**src/rtl/usb_tx_if.sv**
```systemverilog
// Request/status and packet-buffer read signals between a host-side controller and usb_tx.
// append_crc exists only when USB_TX_CRC16_EN is defined.
interface usb_tx_if #(
  parameter int BUFFER_ADDRESS_WIDTH = 8
);
  logic                            start;
  logic [10:0]                     length;
`ifdef USB_TX_CRC16_EN
  logic                            append_crc;
`endif
  logic [BUFFER_ADDRESS_WIDTH-1:0] buffer_address;
  logic [31:0]                     buffer_read_value;
  logic                            busy;
  logic                            done;

`ifdef USB_TX_CRC16_EN
  modport master (output start, length, append_crc, buffer_read_value,
                  input  buffer_address, busy, done);
  modport slave  (input  start, length, append_crc, buffer_read_value,
                  output buffer_address, busy, done);
`else
  modport master (output start, length, buffer_read_value,
                  input  buffer_address, busy, done);
  modport slave  (input  start, length, buffer_read_value,
                  output buffer_address, busy, done);
`endif
endinterface

```
**src/rtl/usb_tx.sv**
```systemverilog
// Full-speed USB packet transmitter: SYNC, NRZI/bit-stuffed payload, optional CRC16, EOP.
// Optional feature macro: USB_TX_CRC16_EN (append_crc port and CRC16 generator).
module usb_tx #(
  parameter int CLOCKS_PER_BIT       = 4,
  parameter int BUFFER_ADDRESS_WIDTH = 8
) (
  input  logic    clk48,
  input  logic    reset,
  usb_tx_if.slave bus,
  output logic    usb_oe,
  output logic    usb_d_p_out,
  output logic    usb_d_n_out
);
  localparam int TW = (CLOCKS_PER_BIT > 1) ? $clog2(CLOCKS_PER_BIT) : 1;
  localparam logic [TW-1:0] TICK_LAST = TW'(CLOCKS_PER_BIT - 1);

  typedef enum logic [2:0] {S_IDLE, S_SYNC, S_DATA, S_CRC, S_EOP_SE0, S_EOP_J} state_t;

  state_t                          state_q, state_d;
  logic [TW-1:0]                   tick_q, tick_d;
  logic [3:0]                      bit_cnt_q, bit_cnt_d;
  logic [10:0]                     byte_cnt_q, byte_cnt_d;
  logic [10:0]                     len_q, len_d;
  logic [15:0]                     shift_q, shift_d;
  logic [31:0]                     word_q, word_d;
  logic [2:0]                      ones_q, ones_d;
  logic                            nrzi_q, nrzi_d;
  logic [BUFFER_ADDRESS_WIDTH-1:0] addr_q, addr_d;
  logic                            issue_q, issue_d;
  logic                            fetch_q, fetch_d;
  logic                            busy_q, busy_d;
  logic                            done_q, done_d;
  logic                            oe_q, oe_d;
  logic                            dp_q, dp_d;
  logic                            dn_q, dn_d;
`ifdef USB_TX_CRC16_EN
  logic [15:0]                     crc_q, crc_d;
  logic                            crc_en_q, crc_en_d;
`endif

  logic [7:0] cur_byte;
  logic       send_bit;
  logic       bit_val;
  logic       enter_tail;

  assign cur_byte = word_q[{byte_cnt_q[1:0], 3'b000} +: 8];

  always_comb begin
    state_d    = state_q;
    tick_d     = tick_q;
    bit_cnt_d  = bit_cnt_q;
    byte_cnt_d = byte_cnt_q;
    len_d      = len_q;
    shift_d    = shift_q;
    word_d     = word_q;
    ones_d     = ones_q;
    nrzi_d     = nrzi_q;
    addr_d     = addr_q;
    issue_d    = 1'b0;
    fetch_d    = issue_q;
    busy_d     = busy_q;
    done_d     = 1'b0;
    oe_d       = oe_q;
    dp_d       = dp_q;
    dn_d       = dn_q;
`ifdef USB_TX_CRC16_EN
    crc_d      = crc_q;
    crc_en_d   = crc_en_q;
`endif
    send_bit   = 1'b0;
    bit_val    = 1'b0;
    enter_tail = 1'b0;

    // The buffer answers one cycle after the address is presented.
    if (fetch_q) word_d = bus.buffer_read_value;

    if (state_q == S_IDLE) begin
      if (bus.start) begin
        // First SYNC bit (a 0) goes out now: J toggles to K.
        state_d    = S_SYNC;
        len_d      = bus.length;
        tick_d     = '0;
        bit_cnt_d  = 4'd1;
        byte_cnt_d = '0;
        shift_d    = 16'h0040;
        ones_d     = 3'd0;
        nrzi_d     = 1'b0;
        dp_d       = 1'b0;
        dn_d       = 1'b1;
        oe_d       = 1'b1;
        busy_d     = 1'b1;
        addr_d     = '0;
        issue_d    = 1'b1;
`ifdef USB_TX_CRC16_EN
        crc_d      = 16'hFFFF;
        crc_en_d   = bus.append_crc;
`endif
      end
    end else if (tick_q != TICK_LAST) begin
      tick_d = tick_q + 1'b1;
    end else begin
      tick_d = '0;
      if (ones_q == 3'd6) begin
        send_bit = 1'b1;
      end else begin
        case (state_q)
          S_SYNC: begin
            send_bit  = 1'b1;
            bit_val   = shift_q[0];
            shift_d   = {1'b0, shift_q[15:1]};
            bit_cnt_d = bit_cnt_q + 4'd1;
            if (bit_cnt_q == 4'd7) begin
              bit_cnt_d = 4'd0;
              if (len_q != 11'd0) state_d = S_DATA;
              else                enter_tail = 1'b1;
            end
          end
          S_DATA: begin
            send_bit = 1'b1;
            if (bit_cnt_q == 4'd0) begin
              bit_val = cur_byte[0];
              shift_d = {9'd0, cur_byte[7:1]};
              // Last byte of this word is now held in shift_q, so word_q may be refilled.
              if (byte_cnt_q[1:0] == 2'd3 && (byte_cnt_q + 11'd1) != len_q) begin
                addr_d  = addr_q + 1'b1;
                issue_d = 1'b1;
              end
            end else begin
              bit_val = shift_q[0];
              shift_d = {1'b0, shift_q[15:1]};
            end
`ifdef USB_TX_CRC16_EN
            if (byte_cnt_q != 11'd0)
              crc_d = {1'b0, crc_q[15:1]} ^ ((crc_q[0] ^ bit_val) ? 16'hA001 : 16'h0000);
`endif
            bit_cnt_d = bit_cnt_q + 4'd1;
            if (bit_cnt_q == 4'd7) begin
              bit_cnt_d  = 4'd0;
              byte_cnt_d = byte_cnt_q + 11'd1;
              if ((byte_cnt_q + 11'd1) == len_q) enter_tail = 1'b1;
            end
          end
`ifdef USB_TX_CRC16_EN
          S_CRC: begin
            send_bit  = 1'b1;
            bit_val   = shift_q[0];
            shift_d   = {1'b0, shift_q[15:1]};
            bit_cnt_d = bit_cnt_q + 4'd1;
            if (bit_cnt_q == 4'd15) begin
              bit_cnt_d = 4'd0;
              state_d   = S_EOP_SE0;
            end
          end
`endif
          S_EOP_SE0: begin
            dp_d      = 1'b0;
            dn_d      = 1'b0;
            nrzi_d    = 1'b1;
            bit_cnt_d = bit_cnt_q + 4'd1;
            if (bit_cnt_q == 4'd1) begin
              bit_cnt_d = 4'd0;
              state_d   = S_EOP_J;
            end
          end
          S_EOP_J: begin
            if (bit_cnt_q == 4'd0) begin
              dp_d      = 1'b1;
              dn_d      = 1'b0;
              bit_cnt_d = 4'd1;
            end else begin
              bit_cnt_d = 4'd0;
              state_d   = S_IDLE;
              busy_d    = 1'b0;
              oe_d      = 1'b0;
              done_d    = 1'b1;
            end
          end
          default: state_d = S_IDLE;
        endcase

        if (enter_tail) begin
          bit_cnt_d = 4'd0;
          state_d   = S_EOP_SE0;
`ifdef USB_TX_CRC16_EN
          if (crc_en_q) begin
            state_d = S_CRC;
            shift_d = ~crc_d;
          end
`endif
        end
      end

      if (send_bit) begin
        nrzi_d = bit_val ? nrzi_q : ~nrzi_q;
        ones_d = bit_val ? (ones_q + 3'd1) : 3'd0;
        dp_d   = nrzi_d;
        dn_d   = ~nrzi_d;
      end
    end
  end

  always_ff @(posedge clk48) begin
    if (reset) begin
      state_q    <= S_IDLE;
      tick_q     <= '0;
      bit_cnt_q  <= '0;
      byte_cnt_q <= '0;
      len_q      <= '0;
      shift_q    <= '0;
      word_q     <= '0;
      ones_q     <= '0;
      nrzi_q     <= 1'b1;
      addr_q     <= '0;
      issue_q    <= 1'b0;
      fetch_q    <= 1'b0;
      busy_q     <= 1'b0;
      done_q     <= 1'b0;
      oe_q       <= 1'b0;
      dp_q       <= 1'b1;
      dn_q       <= 1'b0;
`ifdef USB_TX_CRC16_EN
      crc_q      <= 16'hFFFF;
      crc_en_q   <= 1'b0;
`endif
    end else begin
      state_q    <= state_d;
      tick_q     <= tick_d;
      bit_cnt_q  <= bit_cnt_d;
      byte_cnt_q <= byte_cnt_d;
      len_q      <= len_d;
      shift_q    <= shift_d;
      word_q     <= word_d;
      ones_q     <= ones_d;
      nrzi_q     <= nrzi_d;
      addr_q     <= addr_d;
      issue_q    <= issue_d;
      fetch_q    <= fetch_d;
      busy_q     <= busy_d;
      done_q     <= done_d;
      oe_q       <= oe_d;
      dp_q       <= dp_d;
      dn_q       <= dn_d;
`ifdef USB_TX_CRC16_EN
      crc_q      <= crc_d;
      crc_en_q   <= crc_en_d;
`endif
    end
  end

  assign bus.buffer_address = addr_q;
  assign bus.busy           = busy_q;
  assign bus.done           = done_q;
  assign usb_oe             = oe_q;
  assign usb_d_p_out        = dp_q;
  assign usb_d_n_out        = dn_q;
endmodule

```
**src/flat_wrapper.sv**
```systemverilog
// flat-port wrapper written by rule: the top's interface ports become plain ports
module usb_tx_flat 
#(
  parameter int CLOCKS_PER_BIT       = 4,
  parameter int BUFFER_ADDRESS_WIDTH = 8
)
  (clk48, reset, usb_oe, usb_d_p_out, usb_d_n_out, bus_start, bus_length, bus_buffer_read_value, bus_buffer_address, bus_busy, bus_done);
  usb_tx_if #(.BUFFER_ADDRESS_WIDTH(BUFFER_ADDRESS_WIDTH)) bus_i ();
  input  logic clk48;
  input  logic reset;
  output logic usb_oe;
  output logic usb_d_p_out;
  output logic usb_d_n_out;
  input wire logic [$bits(bus_i.start)-1:0] bus_start;
  input wire logic [$bits(bus_i.length)-1:0] bus_length;
  input wire logic [$bits(bus_i.buffer_read_value)-1:0] bus_buffer_read_value;
  output wire logic [$bits(bus_i.buffer_address)-1:0] bus_buffer_address;
  output wire logic [$bits(bus_i.busy)-1:0] bus_busy;
  output wire logic [$bits(bus_i.done)-1:0] bus_done;
  assign bus_i.start = bus_start;
  assign bus_i.length = bus_length;
  assign bus_i.buffer_read_value = bus_buffer_read_value;
  assign bus_buffer_address = bus_i.buffer_address;
  assign bus_busy = bus_i.busy;
  assign bus_done = bus_i.done;
  usb_tx #(.CLOCKS_PER_BIT(CLOCKS_PER_BIT), .BUFFER_ADDRESS_WIDTH(BUFFER_ADDRESS_WIDTH)) u_core (.clk48(clk48), .reset(reset), .bus(bus_i), .usb_oe(usb_oe), .usb_d_p_out(usb_d_p_out), .usb_d_n_out(usb_d_n_out));
endmodule
```
**config.mk**
```make
export PLATFORM = ihp-sg13g2
export DESIGN_NAME = usb_tx_flat
export DESIGN_NICKNAME = d
export VERILOG_FILES = /design/src/rtl/usb_tx_if.sv /design/src/rtl/usb_tx.sv /design/src/flat_wrapper.sv
export SDC_FILE = /design/constraint.sdc
export NUM_CORES = 1
export LEC_CHECK = 0
export CAP_MARGIN = 0
export CORE_ASPECT_RATIO = 0.6
export CORE_MARGIN = 30
export CORE_UTILIZATION = 40
export CTS_CLUSTER_DIAMETER = 40
export DETAILED_ROUTE_END_ITERATION = 8
export DONT_BUFFER_PORTS = 1
export MAX_ROUTING_LAYER = Metal4
export PLACE_DENSITY = 0.67
export SETUP_SLACK_MARGIN = 0.4
export SYNTH_ARGS = -nofsm -noshare
export SYNTH_HDL_FRONTEND = slang
export SYNTH_SLANG_ARGS = --single-unit
```
**constraint.sdc**
```tcl
create_clock -name clk48 -period 1.6 [get_ports clk48]
set_input_delay 0.16 -clock clk48 [delete_from_list [all_inputs] [get_ports clk48]]
set_output_delay 0.16 -clock clk48 [all_outputs]
set_load 0.005 [all_outputs]
```
## Word level (Yosys, flattened, before mapping)

Cells that the tools add are included.

- $add $sub $neg: 5
- Equal/unequal tests: 22
- Shifts and indexed selects: 1
- Multiplexer cells: 96
- Bitwise operators: 3
- Reductions and logical operators: 26

Operator list:

| operator | count |
|---|---|
| $mux W11 | 6 |
| $mux W16 | 4 |
| $mux W8 | 7 |
| $mux W1 | 47 |
| $mux W3 | 14 |
| $pmux W16 S2 | 1 |
| $shiftx A32 B6 Y8 | 1 |
| $mux W4 | 7 |
| $mux W15 | 1 |
| $reduce_and A5 Y1 | 3 |
| $ne A4 B1 Y1 const B | 3 |
| $pmux W3 S4 | 1 |
| $pmux W4 S3 | 1 |
| $reduce_and A4 Y1 | 3 |
| $reduce_bool A2 Y1 | 6 |
| $add A11 B1 Y11 const B | 1 |
| $eq A11 B11 Y1 | 1 |
| $ne A11 B11 Y1 | 1 |
| $reduce_bool A11 Y1 | 1 |
| $eq A3 B3 Y1 const B | 3 |
| $add A8 B1 Y8 const B | 1 |
| $pmux W1 S2 | 4 |
| $reduce_and A8 Y1 | 1 |
| $mux W2 | 3 |
| 26 further kinds | 32 |

- Bits in registers: 97
- Input port bits: 46
- Output and inout bits: 13
- Logic and storage cells: 169

## Depth between registers and ports, before layout

Gate-level depths: netlist of run 1.

- Word-level depth: 12
- Gate-level depth with buffers: 11
- Mapped depth without buffers: 7

## Worst setup path before layout of run 1

No wires, ideal clock.

- Path kind: reg2reg
- Start point: register u_core.byte_cnt_q[3]
- End point: register u_core.addr_q[5], in the netlist u_core.bus.buffer_address[5]
- Setup time: 0.118 ns
- Data arrival time: 1.432 ns
- Required time: 1.482 ns
- Slack: 0.050 ns
- Stages on the path, launching flop included: 10
- Path buffers: 2
- Clock period less this slack: 1.550 ns
- Cell sequence: dfrbpq_1 -> buf_16 -> nand3_1 -> nor4_2 -> mux2_1 -> a22oi_1 -> and3_1 -> buf_8 -> nor4_2 -> mux2_1

- Longest elaborated chain between the ends: 5

Ends and longest elaborated chain:

| what | RTL line | RTL |
|---|---|---|
| start, declared | usb_tx.sv:22 | `logic [10:0] byte_cnt_q, byte_cnt_d;` |
| start signal, assigned | usb_tx.sv:229 | `byte_cnt_q <= byte_cnt_d;` |
| $add A11 B1 Y11 | usb_tx.sv:124 | `if (byte_cnt_q[1:0] == 2'd3 && (byte_cnt_q + 11'd1) != len_q) begin` |
| $ne A11 B11 Y1 | usb_tx.sv:124 |  |
| $logic_and A1 B1 Y1 | usb_tx.sv:124 |  |
| $reduce_bool A2 Y1 (no line) | -- |  |
| $reduce_and A6 Y1 (no line) | -- |  |
| end signal, assigned | usb_tx.sv:235 | `addr_q <= addr_d;` |
| end, declared | usb_tx.sv:28 | `logic [BUFFER_ADDRESS_WIDTH-1:0] addr_q, addr_d;` |

Every way passes these cells.
A chain may end at the register's enable or synchronous reset.

## Final worst setup path of run 1

- Start point: register u_core.byte_cnt_q[3]
- End point: register u_core.addr_q[6], in the netlist u_core.bus.buffer_address[6]

Same word-level chain as after synthesis.

==> run metrics, run 1 <==
# Taps 0; synth warn 1; Compound-Gate Fraction of Synth Area 0.146; most frequent cells in the layout 88 x tiehi, 78 x buf_1, 75 x a21oi_1, 74 x dfrbpq_1, 69 x nand2_1; Most used DFF post-synth dfrbpq_1; Mapped Cells 600; H-tree levels 4; Hold Violations, Final 0; CTS buffer count 17; initial antenna violation count 0; Seq/Total Area, Yosys 0.457; Vias/cell roughly 5.9; most common cell after layout, fill and taps aside tiehi; Rows 31; outcome complete, but fails checks; synthesis-stage register bit count 88; unrepaired setup endpoints after global routing true; Routed WL between 20,000 and 25,000 um; total clock sinks 88; Core Region ~23,000 um2; CP required 1.78 ns; Detail Route Antenna Nets 0; clk buf depth 2; Hold Crit Endpoint u_core.nrzi_q; Reg area 4340 um2; worst r2r src u_core.byte_cnt_q[3]; Nets roughly 900; max-fanout violation count 1; io pins 59; power density cells ~490 nW/um2; final worst-path cycle share 0.969; Post-DP HPWL between 10,000 and 15,000 um; DR WL/cell 25.9 um; die span in x 258 um; syn_area_per_cell between 15 and 20 um2; fill cell count 1,252; hold path start reset; startpoint types flop; Util after Layout 0.549; die area about 46,000 um2; Placed Area between 9000 and 10,000 um2; HP Class input pin to flop; final setup skew 0.00307 ns; crit path DAT between 1.5 and 2 ns; final setup fails 0; simple-gate share of the synthesized area 0.249; number of global-route vias before repair between 5,000 and 6,000; Remaining Overflow, GRT 0; initial DRC count around 270; CTS root buffer buf_8; Max Cap Viol 0; proportion of synthesized area in mux cells 0.0651; area occupied by multi-input gates 4590 um2; Reg2Reg Setup Slack 0.05 ns; Crit Path Class flop to flop; antenna cells 0; CP max FO 6; die height 179 um; drt first pass iters 5; clock latency on the worst-skew pair approximately 0.3 ns; CTS tree built; Port Buffer Count 0; Worst-Margin Slew 0.259 ns; area added between synthesis and finish 34.9%; peak supply drop 5.44 mV; Clock Pin Slew Worst Setup and Hold Paths around 0.03 ns; first-pass GRT wire length between 30,000 and 40,000 um; post-route cell area ~13,000 um2; total track usage 0.0850; Leak 740 nW; fin. max-slew vios 0; layout cell share with drive strength beyond 1 0.147; Achievable Freq 645 MHz; via count between 5,000 and 6,000; Routability Congestion approximately 0.6; reg-to-reg critical path endpoint u_core.bus.buffer_address[6]; CP endpoint kind flop; post-route setup TNS 0 ns; Initial Util 0.407; synth unique cells 34; fin crit period roughly 1.6 ns; XOR/XNOR share of the synthesized area 0.0123; Reg2Reg Depth 8; Residual DRC 0; violated checks fanout limit; largest net degree at the start of global routing 38; hold path depth 2; headroom to the max-slew limit 0.897; Cell Area, Synth 9430 um2; largest family of logic cells by synthesized area simple AND/OR/NAND/NOR gates
metrics by stage:
step	cells	hold WS, ns	power [W]	setup WS [ns]
3_5_place_dp	688	0.272	0.00364	-0.0510
4_1_cts	813	0.00556	0.00611	0.0927
3_3_place_gp	688	0.270	0.00362	0.0311
2_1_floorplan	687	0.246	0.00355	0.0626
6_report	844	0.00593	0.00620	0.0490
5_1_grt	844	0.00450	0.00639	-0.0126
final cells by class:
| type | count | share of cell area |
|---|---|---|
| Clock buffer | 24 | 0.0629 |
| Clock inverter | 8 | 0.00343 |
| Inverter | 16 | 0.00699 |
| Multi-Input combinational cell | 439 | 0.361 |
| Sequential cell | 88 | 0.341 |
| Tie cell | 88 | 0.0502 |
| Timing Repair Buffer | 181 | 0.174 |
registers in the layout (all words and copies together) (netlist names):
name / count
u_core.bit_cnt_q: 4
u_core.bus.buffer_address: 8
u_core.bus.busy: 1
u_core.bus.done: 1
u_core.byte_cnt_q: 11
u_core.fetch_d: 1
u_core.fetch_q: 1
u_core.len_q: 11
u_core.nrzi_q: 1
u_core.ones_q: 3
u_core.shift_q: 7
u_core.state_q: 3
u_core.tick_q: 2
u_core.usb_d_n_out: 1
u_core.usb_d_p_out: 1
u_core.word_q: 32
synthesized netlist by cell type (8+ instances only):
library cell,count,share of area
mux4_1,8,0.032
nand2_1,75,0.058
buf_1,38,0.029
nor2_1,48,0.037
mux2_1,17,0.033
or3_1,8,0.011
and2_1,12,0.012
nand4_1,9,0.010
a22oi_1,16,0.018
inv_1,16,0.0092
nand3b_1,8,0.011
nor3_1,12,0.012
nand2b_1,38,0.037
nor4_1,9,0.010
nor2b_1,9,0.0087
nand3_1,15,0.014
a21oi_1,78,0.075
o21ai_1,37,0.036
buf_2,10,0.0096
dfrbpq_1,88,0.46
critical path, cell delays in order (launching register included):
cell,delay (ns)
dfrbpq_2,0.19
nand3_1,0.14
nor4_2,0.25
mux2_1,0.21
a22oi_1,0.15
and3_2,0.23
buf_1,0.10
nor3_2,0.03
mux2_1,0.13
metal layers:
| layer | wire, um | up-vias | track usage |
|---|---|---|---|
| Metal5 | 0 | - | - |
| Metal2 | 11400 | 2276 | 0.149 |
| Metal1 | - | 2547 | - |
| Metal3 | 9400 | 196 | 0.101 |
| Metal4 | 1020 | 0 | 0.000381 |
how the worst max path moves through the flow:
stage,start,to,cells after the start
after floorplan,u_core.byte_cnt_q[2],u_core.bus.buffer_address[5],10
after global placement,u_core.byte_cnt_q[0],u_core.bus.buffer_address[3],7
after detailed placement,u_core.byte_cnt_q[0],u_core.bus.buffer_address[7],8
after CTS,u_core.byte_cnt_q[2],u_core.bus.buffer_address[1],9
after global routing,u_core.byte_cnt_q[5],u_core.bus.buffer_address[6],8
final,u_core.byte_cnt_q[3],u_core.bus.buffer_address[6],8
kinds of logic after synthesis:
| family | count (synthesis) |
|---|---|
| AOI/OAI and AO/OA | 143 |
| xor gates and xnor gates | 8 |
| buffers and inverters | 72 |
| DFF | 88 |
| muxes | 25 |
| other | 1 |
| and+or+nand+nor | 263 |
where the power goes:
| group | internal [W] | switching [W] | total (W) |
|---|---|---|---|
| clock | 0.00156 | 0.000747 | 0.00231 |
| sequential | 0.00310 | 0.0000551 | 0.00316 |
| combinational | 0.000377 | 0.000364 | 0.000741 |
what timing repair did:
item                                   in CTS  in global routing
endpoints found under the hold margin      64                  0
hold buffers                               60                  0
setup endpoints to repair                  48                 57
setup buffers                              33                 21
pin swaps                                  38                 40
resized for setup                          56                 53
Note: power is estimated with default switching activity, not from simulation.
==> run 2, diff against run 1 <==
--- a/config.mk
+++ b/config.mk
@@ -13,7 +13,7 @@
 export DETAILED_ROUTE_END_ITERATION = 8
 export DONT_BUFFER_PORTS = 1
 export MAX_ROUTING_LAYER = Metal4
-export PLACE_DENSITY = 0.67
+export PLACE_DENSITY = 0.68
 export SETUP_SLACK_MARGIN = 0.4
 export SYNTH_ARGS = -nofsm -noshare
 export SYNTH_HDL_FRONTEND = slang
==> run 2 against run 1 <==
  * The run ends with hold timing, fanout limit unresolved
  * Non-clock buffer count down 16
  * Sequential power about the same
  * Largest power group unchanged
  * Critical path depth up 7
  * Critical path type unchanged
  * Cell area down 3.1%
  * Register-to-register slack about the same
  * Cell count down 2.0%
  * Wire length down 3.4%
  * Setup slack worse by 0.0047 ns
  * Maximum frequency down 0.30%
  * Clock power about the same
  * Largest cell class unchanged
  * First-iteration DRC count up 4.5%
  * Via count down 3.9%
==> run metrics, run 2 (same netlist as run 1, synthesis figures left out) <==
Port Buffer Count 0 (unchanged); area added between synthesis and finish 30.7%; Detail Route Antenna Nets 0 (unchanged); Metal4 Wirelength 907 um (-11%); HP Class input pin to flop; CP max stage cell dfrbpq_2; outcome complete, but fails checks; Remaining Overflow, GRT 0 (unchanged); CP top delay family buffers and inverters; final setup fails 0 (unchanged); unrepaired setup endpoints after global routing true; Post-DP HPWL 14,400 um (+0.15%); Top reg by flops u_core.word_q; Vias/cell 5.83 (-1.9%); die area 46,200 um2 (unchanged); wire length on Metal2 11,200 um (-2.0%); Worst-Margin Slew 0.260 ns (+0.000919 ns); Hold Violations, Final 74 (+74); CTS buffer count 17 (unchanged); most common cell after layout, fill and taps aside tiehi; clock latency on the worst-skew pair 0.30 ns (about the same); non-filler cells, final 827 (-2.0%); DP Cell Count 687 (-0.15%); Reg2Reg Setup Slack 0.04 ns (about the same); CP required 1.78 ns (about the same); total clock sinks 88 (unchanged); die height 179 um (unchanged); first-pass GRT wire length 31,800 um (-3.3%); # Taps 0 (unchanged); max-fanout violation count 1 (unchanged); initial antenna violation count 0 (unchanged); headroom to the max-slew limit 0.896 (about the same); antenna cells 0 (unchanged); Routed WL 21,100 um (-3.4%); Placed Area 9930 um2 (-0.11%); Initial Util 0.407 (unchanged); Rows 31 (unchanged); Core Region 23,200 um2 (unchanged); Nets 861 (-1.8%); largest net degree at the start of global routing 86 (+130%); die span in x 258 um (unchanged); number of global-route vias before repair 4,862 (-2.9%); peak supply drop 15.3 mV (+180%); post-route setup TNS 0 ns (unchanged); worst-path cell chain nand3_1, buf_2, nor3_2, buf_1, buf_1, buf_1, buf_1, buf_1, buf_1, buf_1, buf_1, buf_1, buf_1, nand2_1, a21oi_1; Routability Congestion 0.618 (+1.4%); CP endpoint kind flop; Max Cap Viol 0 (unchanged); CTS tree built; most frequent cells in the layout 88 x tiehi, 85 x buf_1, 73 x a21oi_1, 72 x dfrbpq_1, 70 x nand2_1; startpoint types flop; Leak 758 nW (+2.5%); worst hold slack -0.0731 ns (-0.0791 ns); Worst path max stage delay 0.20 ns (-0.05 ns); H-tree levels 4 (unchanged); Crit Path Class flop to flop; CP max FO 3 (-3); via count 4,824 (-3.9%); drt first pass iters 5 (unchanged); final worst-path cycle share 0.972 (+0.00292); io pins 59 (unchanged); Metal3 wire len 8990 um (-4.3%); Clock Pin Slew Worst Setup and Hold Paths 0.03 ns (about the same); max FFs per register 32 (unchanged); fin. max-slew vios 0 (unchanged); Residual DRC 0 (unchanged); Tot Pwr 0.00607 W (-2.2%); Hold-fix buffers, CTS 46 (-23%); power density cells 493 nW/um2 (+0.96%); post-route cell area 12,300 um2 (-3.1%); crit path DAT 1.73 ns (about the same); fin crit period 1.56 ns (+0.00467 ns); DR WL/cell 25.5 um (-1.4%); Most common cell on crit path buf_1; Achievable Freq 643 MHz (-0.30%); CTS root buffer buf_8; clk buf depth 2 (unchanged); total track usage 0.0824 (-0.00258); violated checks hold timing, fanout limit; Worst Path Buf+Inv 11 (+10); final setup skew 0.00812 ns (+0.00504 ns); initial DRC count 277 (+4.5%); largest registers u_core.word_q (32), u_core.byte_cnt_q (11), u_core.len_q (11); layout cell share with drive strength beyond 1 0.137 (-0.0103)
## run 2: cell count changes in the layout (fill, tap and decap cells not counted), sizes merged
| cell | previous run | this run |
|---|---|---|
| buf | 145 | 142 |
| dlygate4sd3 | 60 | 46 |
## run 2: final timing paths
kind	startpoint	to	cells past startpoint
worst max-delay path	u_core.byte_cnt_q[3]	u_core.byte_cnt_q[6]	15
worst min-delay path	reset	u_core.byte_cnt_q[5]	1
worst max register to register	u_core.byte_cnt_q[3]	u_core.byte_cnt_q[6]	15
worst min register to register	u_core.word_q[25]	u_core.word_q[25]	2
## run 2: timing repair
item                                    4_1_cts  5_1_grt
pin swaps                                    30       36
setup buffers                                39       24
resized for setup                            44       45
hold endpoints to repair                     69       24
endpoints found under the setup margin       40       48
gates cloned                                  0        0
## run 2: through the flow
step / worst slack, ns / utilization
final: 0.0443 / 0.531
after global routing: -0.0258 / 0.531
after CTS: 0.0756 / 0.517
after detailed placement: -0.0677 / 0.429
after global placement: 0.00816 / 0.429
after floorplan: 0.0626 / -
## run 2: layer usage
metal   track usage  part of all wire  up-vias
Metal1            -                 -     2504
Metal2        0.148              0.53     2155
Metal4     0.000190             0.043        0
Metal5            -                 0        -
Metal3       0.0953              0.43      165
## run 2: power by group
group | switching [W] | internal (W) | total, W
Combinational | 0.000321 | 0.000290 | 0.000611
Clock | 0.000745 | 0.00155 | 0.00230
Sequential | 0.0000572 | 0.00310 | 0.00316
Total | 0.00112 | 0.00494 | 0.00607
## run 2: area by class of cell
class / instances / area, um2
inverters: 16 / 87.1
multi-input cells: 439 / 4590
fillers: 1275 / 10900
flip-flops and latches: 88 / 4340
tie cells: 88 / 639
clock inverters: 8 / 43.5
repair buffers: 165 / 1820
clock buffers: 23 / 793
==> run 3, diff against run 2 <==
--- a/config.mk
+++ b/config.mk
@@ -5,15 +5,15 @@
 export SDC_FILE = /design/constraint.sdc
 export NUM_CORES = 1
 export LEC_CHECK = 0
+export ABC_AREA = 1
 export CAP_MARGIN = 0
 export CORE_ASPECT_RATIO = 0.6
 export CORE_MARGIN = 30
 export CORE_UTILIZATION = 40
-export CTS_CLUSTER_DIAMETER = 40
 export DETAILED_ROUTE_END_ITERATION = 8
 export DONT_BUFFER_PORTS = 1
 export MAX_ROUTING_LAYER = Metal4
-export PLACE_DENSITY = 0.68
+export PLACE_DENSITY = 0.66
 export SETUP_SLACK_MARGIN = 0.4
 export SYNTH_ARGS = -nofsm -noshare
 export SYNTH_HDL_FRONTEND = slang
==> constraint.sdc (replaced) <==
create_clock -name clk48 -period 1.9 [get_ports clk48]
set_input_delay 0.19 -clock clk48 [delete_from_list [all_inputs] [get_ports clk48]]
set_output_delay 0.19 -clock clk48 [all_outputs]
set_load 0.005 [all_outputs]
==> run 3 against run 2 <==
  * The flow still finishes with violations (hold timing, fanout limit)
  * Clock power fell by 19%
  * Critical path depth rose by 4
  * Highest routed layer unchanged
  * Cell area fell by 8.1%
  * Maximum frequency shrank 15%
  * Critical path type unchanged
  * Hold slack better by 0.021 ns
==> run metrics, run 3 <==
outcome complete, but fails checks; violated checks hold timing, fanout limit; fin. max-slew vios 0 (unchanged); internal cell power 0.00482 W (-2.6%); H-tree levels 4 (unchanged); Sw Share 0.269 (+0.0836); CTS buffer count 17 (unchanged); most common cell after layout, fill and taps aside inv_1; Clock Power Share 0.284 (-0.095); final worst-path cycle share 0.969 (-0.00364); total clock sinks 88 (unchanged); Nets 852 (-1.0%); largest registers u_core.word_q (32), u_core.byte_cnt_q (11), u_core.len_q (11); synth unique cells 31 (-8.8%); HP Class input pin to flop; final setup fails 0 (unchanged); Initial Util 0.402 (-0.00489); simple-gate share of the synthesized area 0.188 (-0.0613); Leak 700 nW (-7.7%); Vias/cell 5.55 (-4.9%); Metal4 Use GR 0 (-0.000190); Core Region 21,400 um2 (-7.5%); Remaining Overflow, GRT 0 (unchanged); Clock Pin Slew Worst Setup and Hold Paths 0.03 ns (about the same); largest family of logic cells by synthesized area compound AO/OA/AOI/OAI gates; Final WS setup 0.0595 ns (+0.0152 ns); first-pass GRT wire length 28,300 um (-11%); Reg2Reg Depth 19 (+4); Post-DP HPWL 14,200 um (-1.3%); GRT Metal3 Usage 0.0940 (-0.00139); Post-synth top cells 91 x inv_1, 88 x dfrbpq_1, 86 x a21oi_1; via count 4,503 (-6.7%); Residual DRC 0 (unchanged); die height 174 um (-2.9%); Rows 30 (-3.2%); initial DRC count 260 (-6.1%); peak supply drop 9.03 mV (-41%); CP endpoint kind flop; Port Buffer Count 0 (unchanged); Reg2Reg Setup Slack 0.06 ns (+0.02 ns); Max Cap Viol 0 (unchanged); total track usage 0.0779 (-0.00454); Worst-Margin Slew 0.314 ns (+0.0540 ns); dpl ws 0.0358 ns (+0.104 ns); worst-path cell chain nand2_2, buf_8, inv_4, nand3_1, nand2_2, nand2_2, nand2_2, nand2_2, nor2_2, nand2_2, nor2_2, nand3_1, nor2b_2, nand2_2, nand2_2, nand2_2, buf_2, a21oi_2, nor3_2; unrepaired setup endpoints after global routing true; max FFs per register 32 (unchanged); die area 43,300 um2 (-6.2%); Util after Layout 0.528 (-0.00381); power density cells 582 nW/um2 (+18%); most frequent cells in the layout 92 x inv_1, 88 x tiehi, 83 x buf_1, 82 x dfrbpq_1, 80 x a21oi_1; worst r2r src u_core.byte_cnt_q[0]; area added between synthesis and finish 31.3%; Cell Area, Synth 8620 um2 (-8.6%); CP Launch Point u_core.byte_cnt_q[0]; reg-to-reg critical path endpoint u_core.bus.buffer_address[3]; CP required 2.08 ns (+0.30 ns); DR WL/cell 23.8 um (-6.5%); final setup skew 0.0119 ns (+0.00374 ns); synth warn 1 (unchanged); Yosys top cell area share 0.500 (+0.0428); io pins 59 (unchanged); CTS tree built; Routed WL 19,400 um (-8.2%); Achievable Freq 543 MHz (-15%); initial antenna violation count 0 (unchanged); Mapped Cells 596 (-0.67%); Routability Congestion 0.587 (-5.0%); syn_area_per_cell 14.5 um2 (-8.0%); Most used DFF post-synth dfrbpq_1; CP max FO 7 (+4); fill cell count 1,206 (-5.4%); XOR/XNOR share of the synthesized area 0.0219 (+0.00958); Synth area leaders dfrbpq_1 50%, a21oi_1 9.1%, o21ai_1 7.6%; Worst path max stage delay 0.20 ns (about the same); drt first pass iters 4 (-1); clk buf depth 2 (unchanged); Psw 0.00177 W (+58%); headroom to the max-slew limit 0.875 (-0.0215); layout cell share with drive strength beyond 1 0.147 (+0.00991); startpoint types flop; grt peak-use layer Metal2; largest net degree at the start of global routing 31 (-64%); Seq/Total Area, Yosys 0.500 (+0.0428); dominant cell type by area after synthesis dfrbpq_1; proportion of synthesized area in mux cells 0 (-0.0651); Most common cell on crit path nand2_2; antenna cells 0 (unchanged); synthesis-stage register bit count 88 (unchanged); most frequent cell after synthesis inv_1; die span in x 250 um (-3.4%); Metal2 Track Usage GR 0.136 (-0.0125); # Taps 0 (unchanged); sequential share of power 0.459 (-0.062); Detail Route Antenna Nets 0 (unchanged); hold path depth 1 (unchanged); worst hold slack -0.0520 ns (+0.0211 ns); post-route cell area 11,300 um2 (-8.1%); clock latency on the worst-skew pair 0.30 ns (about the same); crit path DAT 2.02 ns (+0.29 ns); CP max stage cell dfrbpq_2; Top reg by flops u_core.word_q; fin crit period 1.84 ns (+0.285 ns); Placed Area 9300 um2 (-6.4%); CP endpoint u_core.bus.buffer_address[3]; number of global-route vias before repair 4,415 (-9.2%); CTS root buffer buf_8; Crit Path Class flop to flop; combinational fraction of design power 0.258 (+0.157); max-fanout violation count 1 (unchanged); Hold Violations, Final 22 (-70%); Compound-Gate Fraction of Synth Area 0.202 (+0.0556)
==> run 3: power groups by stage <==
stage,registers [W],logic [W],clock network (W)
global route,0.00304,0.00186,0.00196
floorplan,0.00298,0.000945,0
finish,0.00302,0.00170,0.00187
detailed placement,0.00304,0.00124,0
CTS,0.00301,0.00136,0.00189
global placement,0.00303,0.00121,0
==> run 3: how the worst min path moves through the flow <==
stage,start,endpoint,slack (ns)
floorplan,u_core.fetch_d,u_core.fetch_q,0.25
global placement,u_core.fetch_d,u_core.fetch_q,0.25
detailed placement,u_core.fetch_d,u_core.fetch_q,0.25
CTS,reset,u_core.shift_q[1],-0.04
global route,reset,u_core.byte_cnt_q[10],-0.05
finish,reset,u_core.shift_q[1],-0.05
==> run 3: kinds of logic (layout without fill, tap and decap cells) <==
| group | count (synthesis) | after routing |
|---|---|---|
| buffers and inverters | 122 | 251 |
| xor gates and xnor gates | 13 | 13 |
| and+or+nand+nor | 189 | 189 |
| other | 1 | 88 |
| AOI/OAI and AO/OA | 183 | 183 |
| DFF | 88 | 88 |
==> run 3: timing repair <==
action                                  in CTS  in global routing
endpoints found under the hold margin       46                 25
setup buffers                               26                 42
endpoints found under the setup margin      28                 36
pin swaps                                   16                 26
hold buffers                                24                  4
gates resized for setup                     12                 56
==> run 3: critical path, delay by kind of cell (launching register included) <==
family | cells | cell delay [ns]
buffers and inverters | 3 | 0.24
DFF | 1 | 0.20
AOI/OAI and AO/OA | 1 | 0.07
and+or+nand+nor | 15 | 1.20
==> run 3: layout make-up <==
class,instances,area [um2],share of cell area
inverter,95,544,0.0481
tie,88,639,0.0564
multi-input combinational,385,3700,0.327
timing repair buffer,131,1320,0.117
clock inverter,8,43.5,0.00385
clock buffer,17,749,0.0662
sequential,88,4320,0.382
==> run 3: layer usage <==
metal	routed length [um]	part of all wire
Metal3	8430	0.44
Metal4	584	0.030
Metal5	0	0
Metal2	10400	0.53
==> run 3: stage by stage <==
stage          cells  total power (W)  TNS, ns
2_1_floorplan    683          0.00392        0
3_3_place_gp     691          0.00423        0
3_5_place_dp     691          0.00428        0
4_1_cts          766          0.00626        0
5_1_grt          812          0.00686   -0.292
6_report         812          0.00659        0
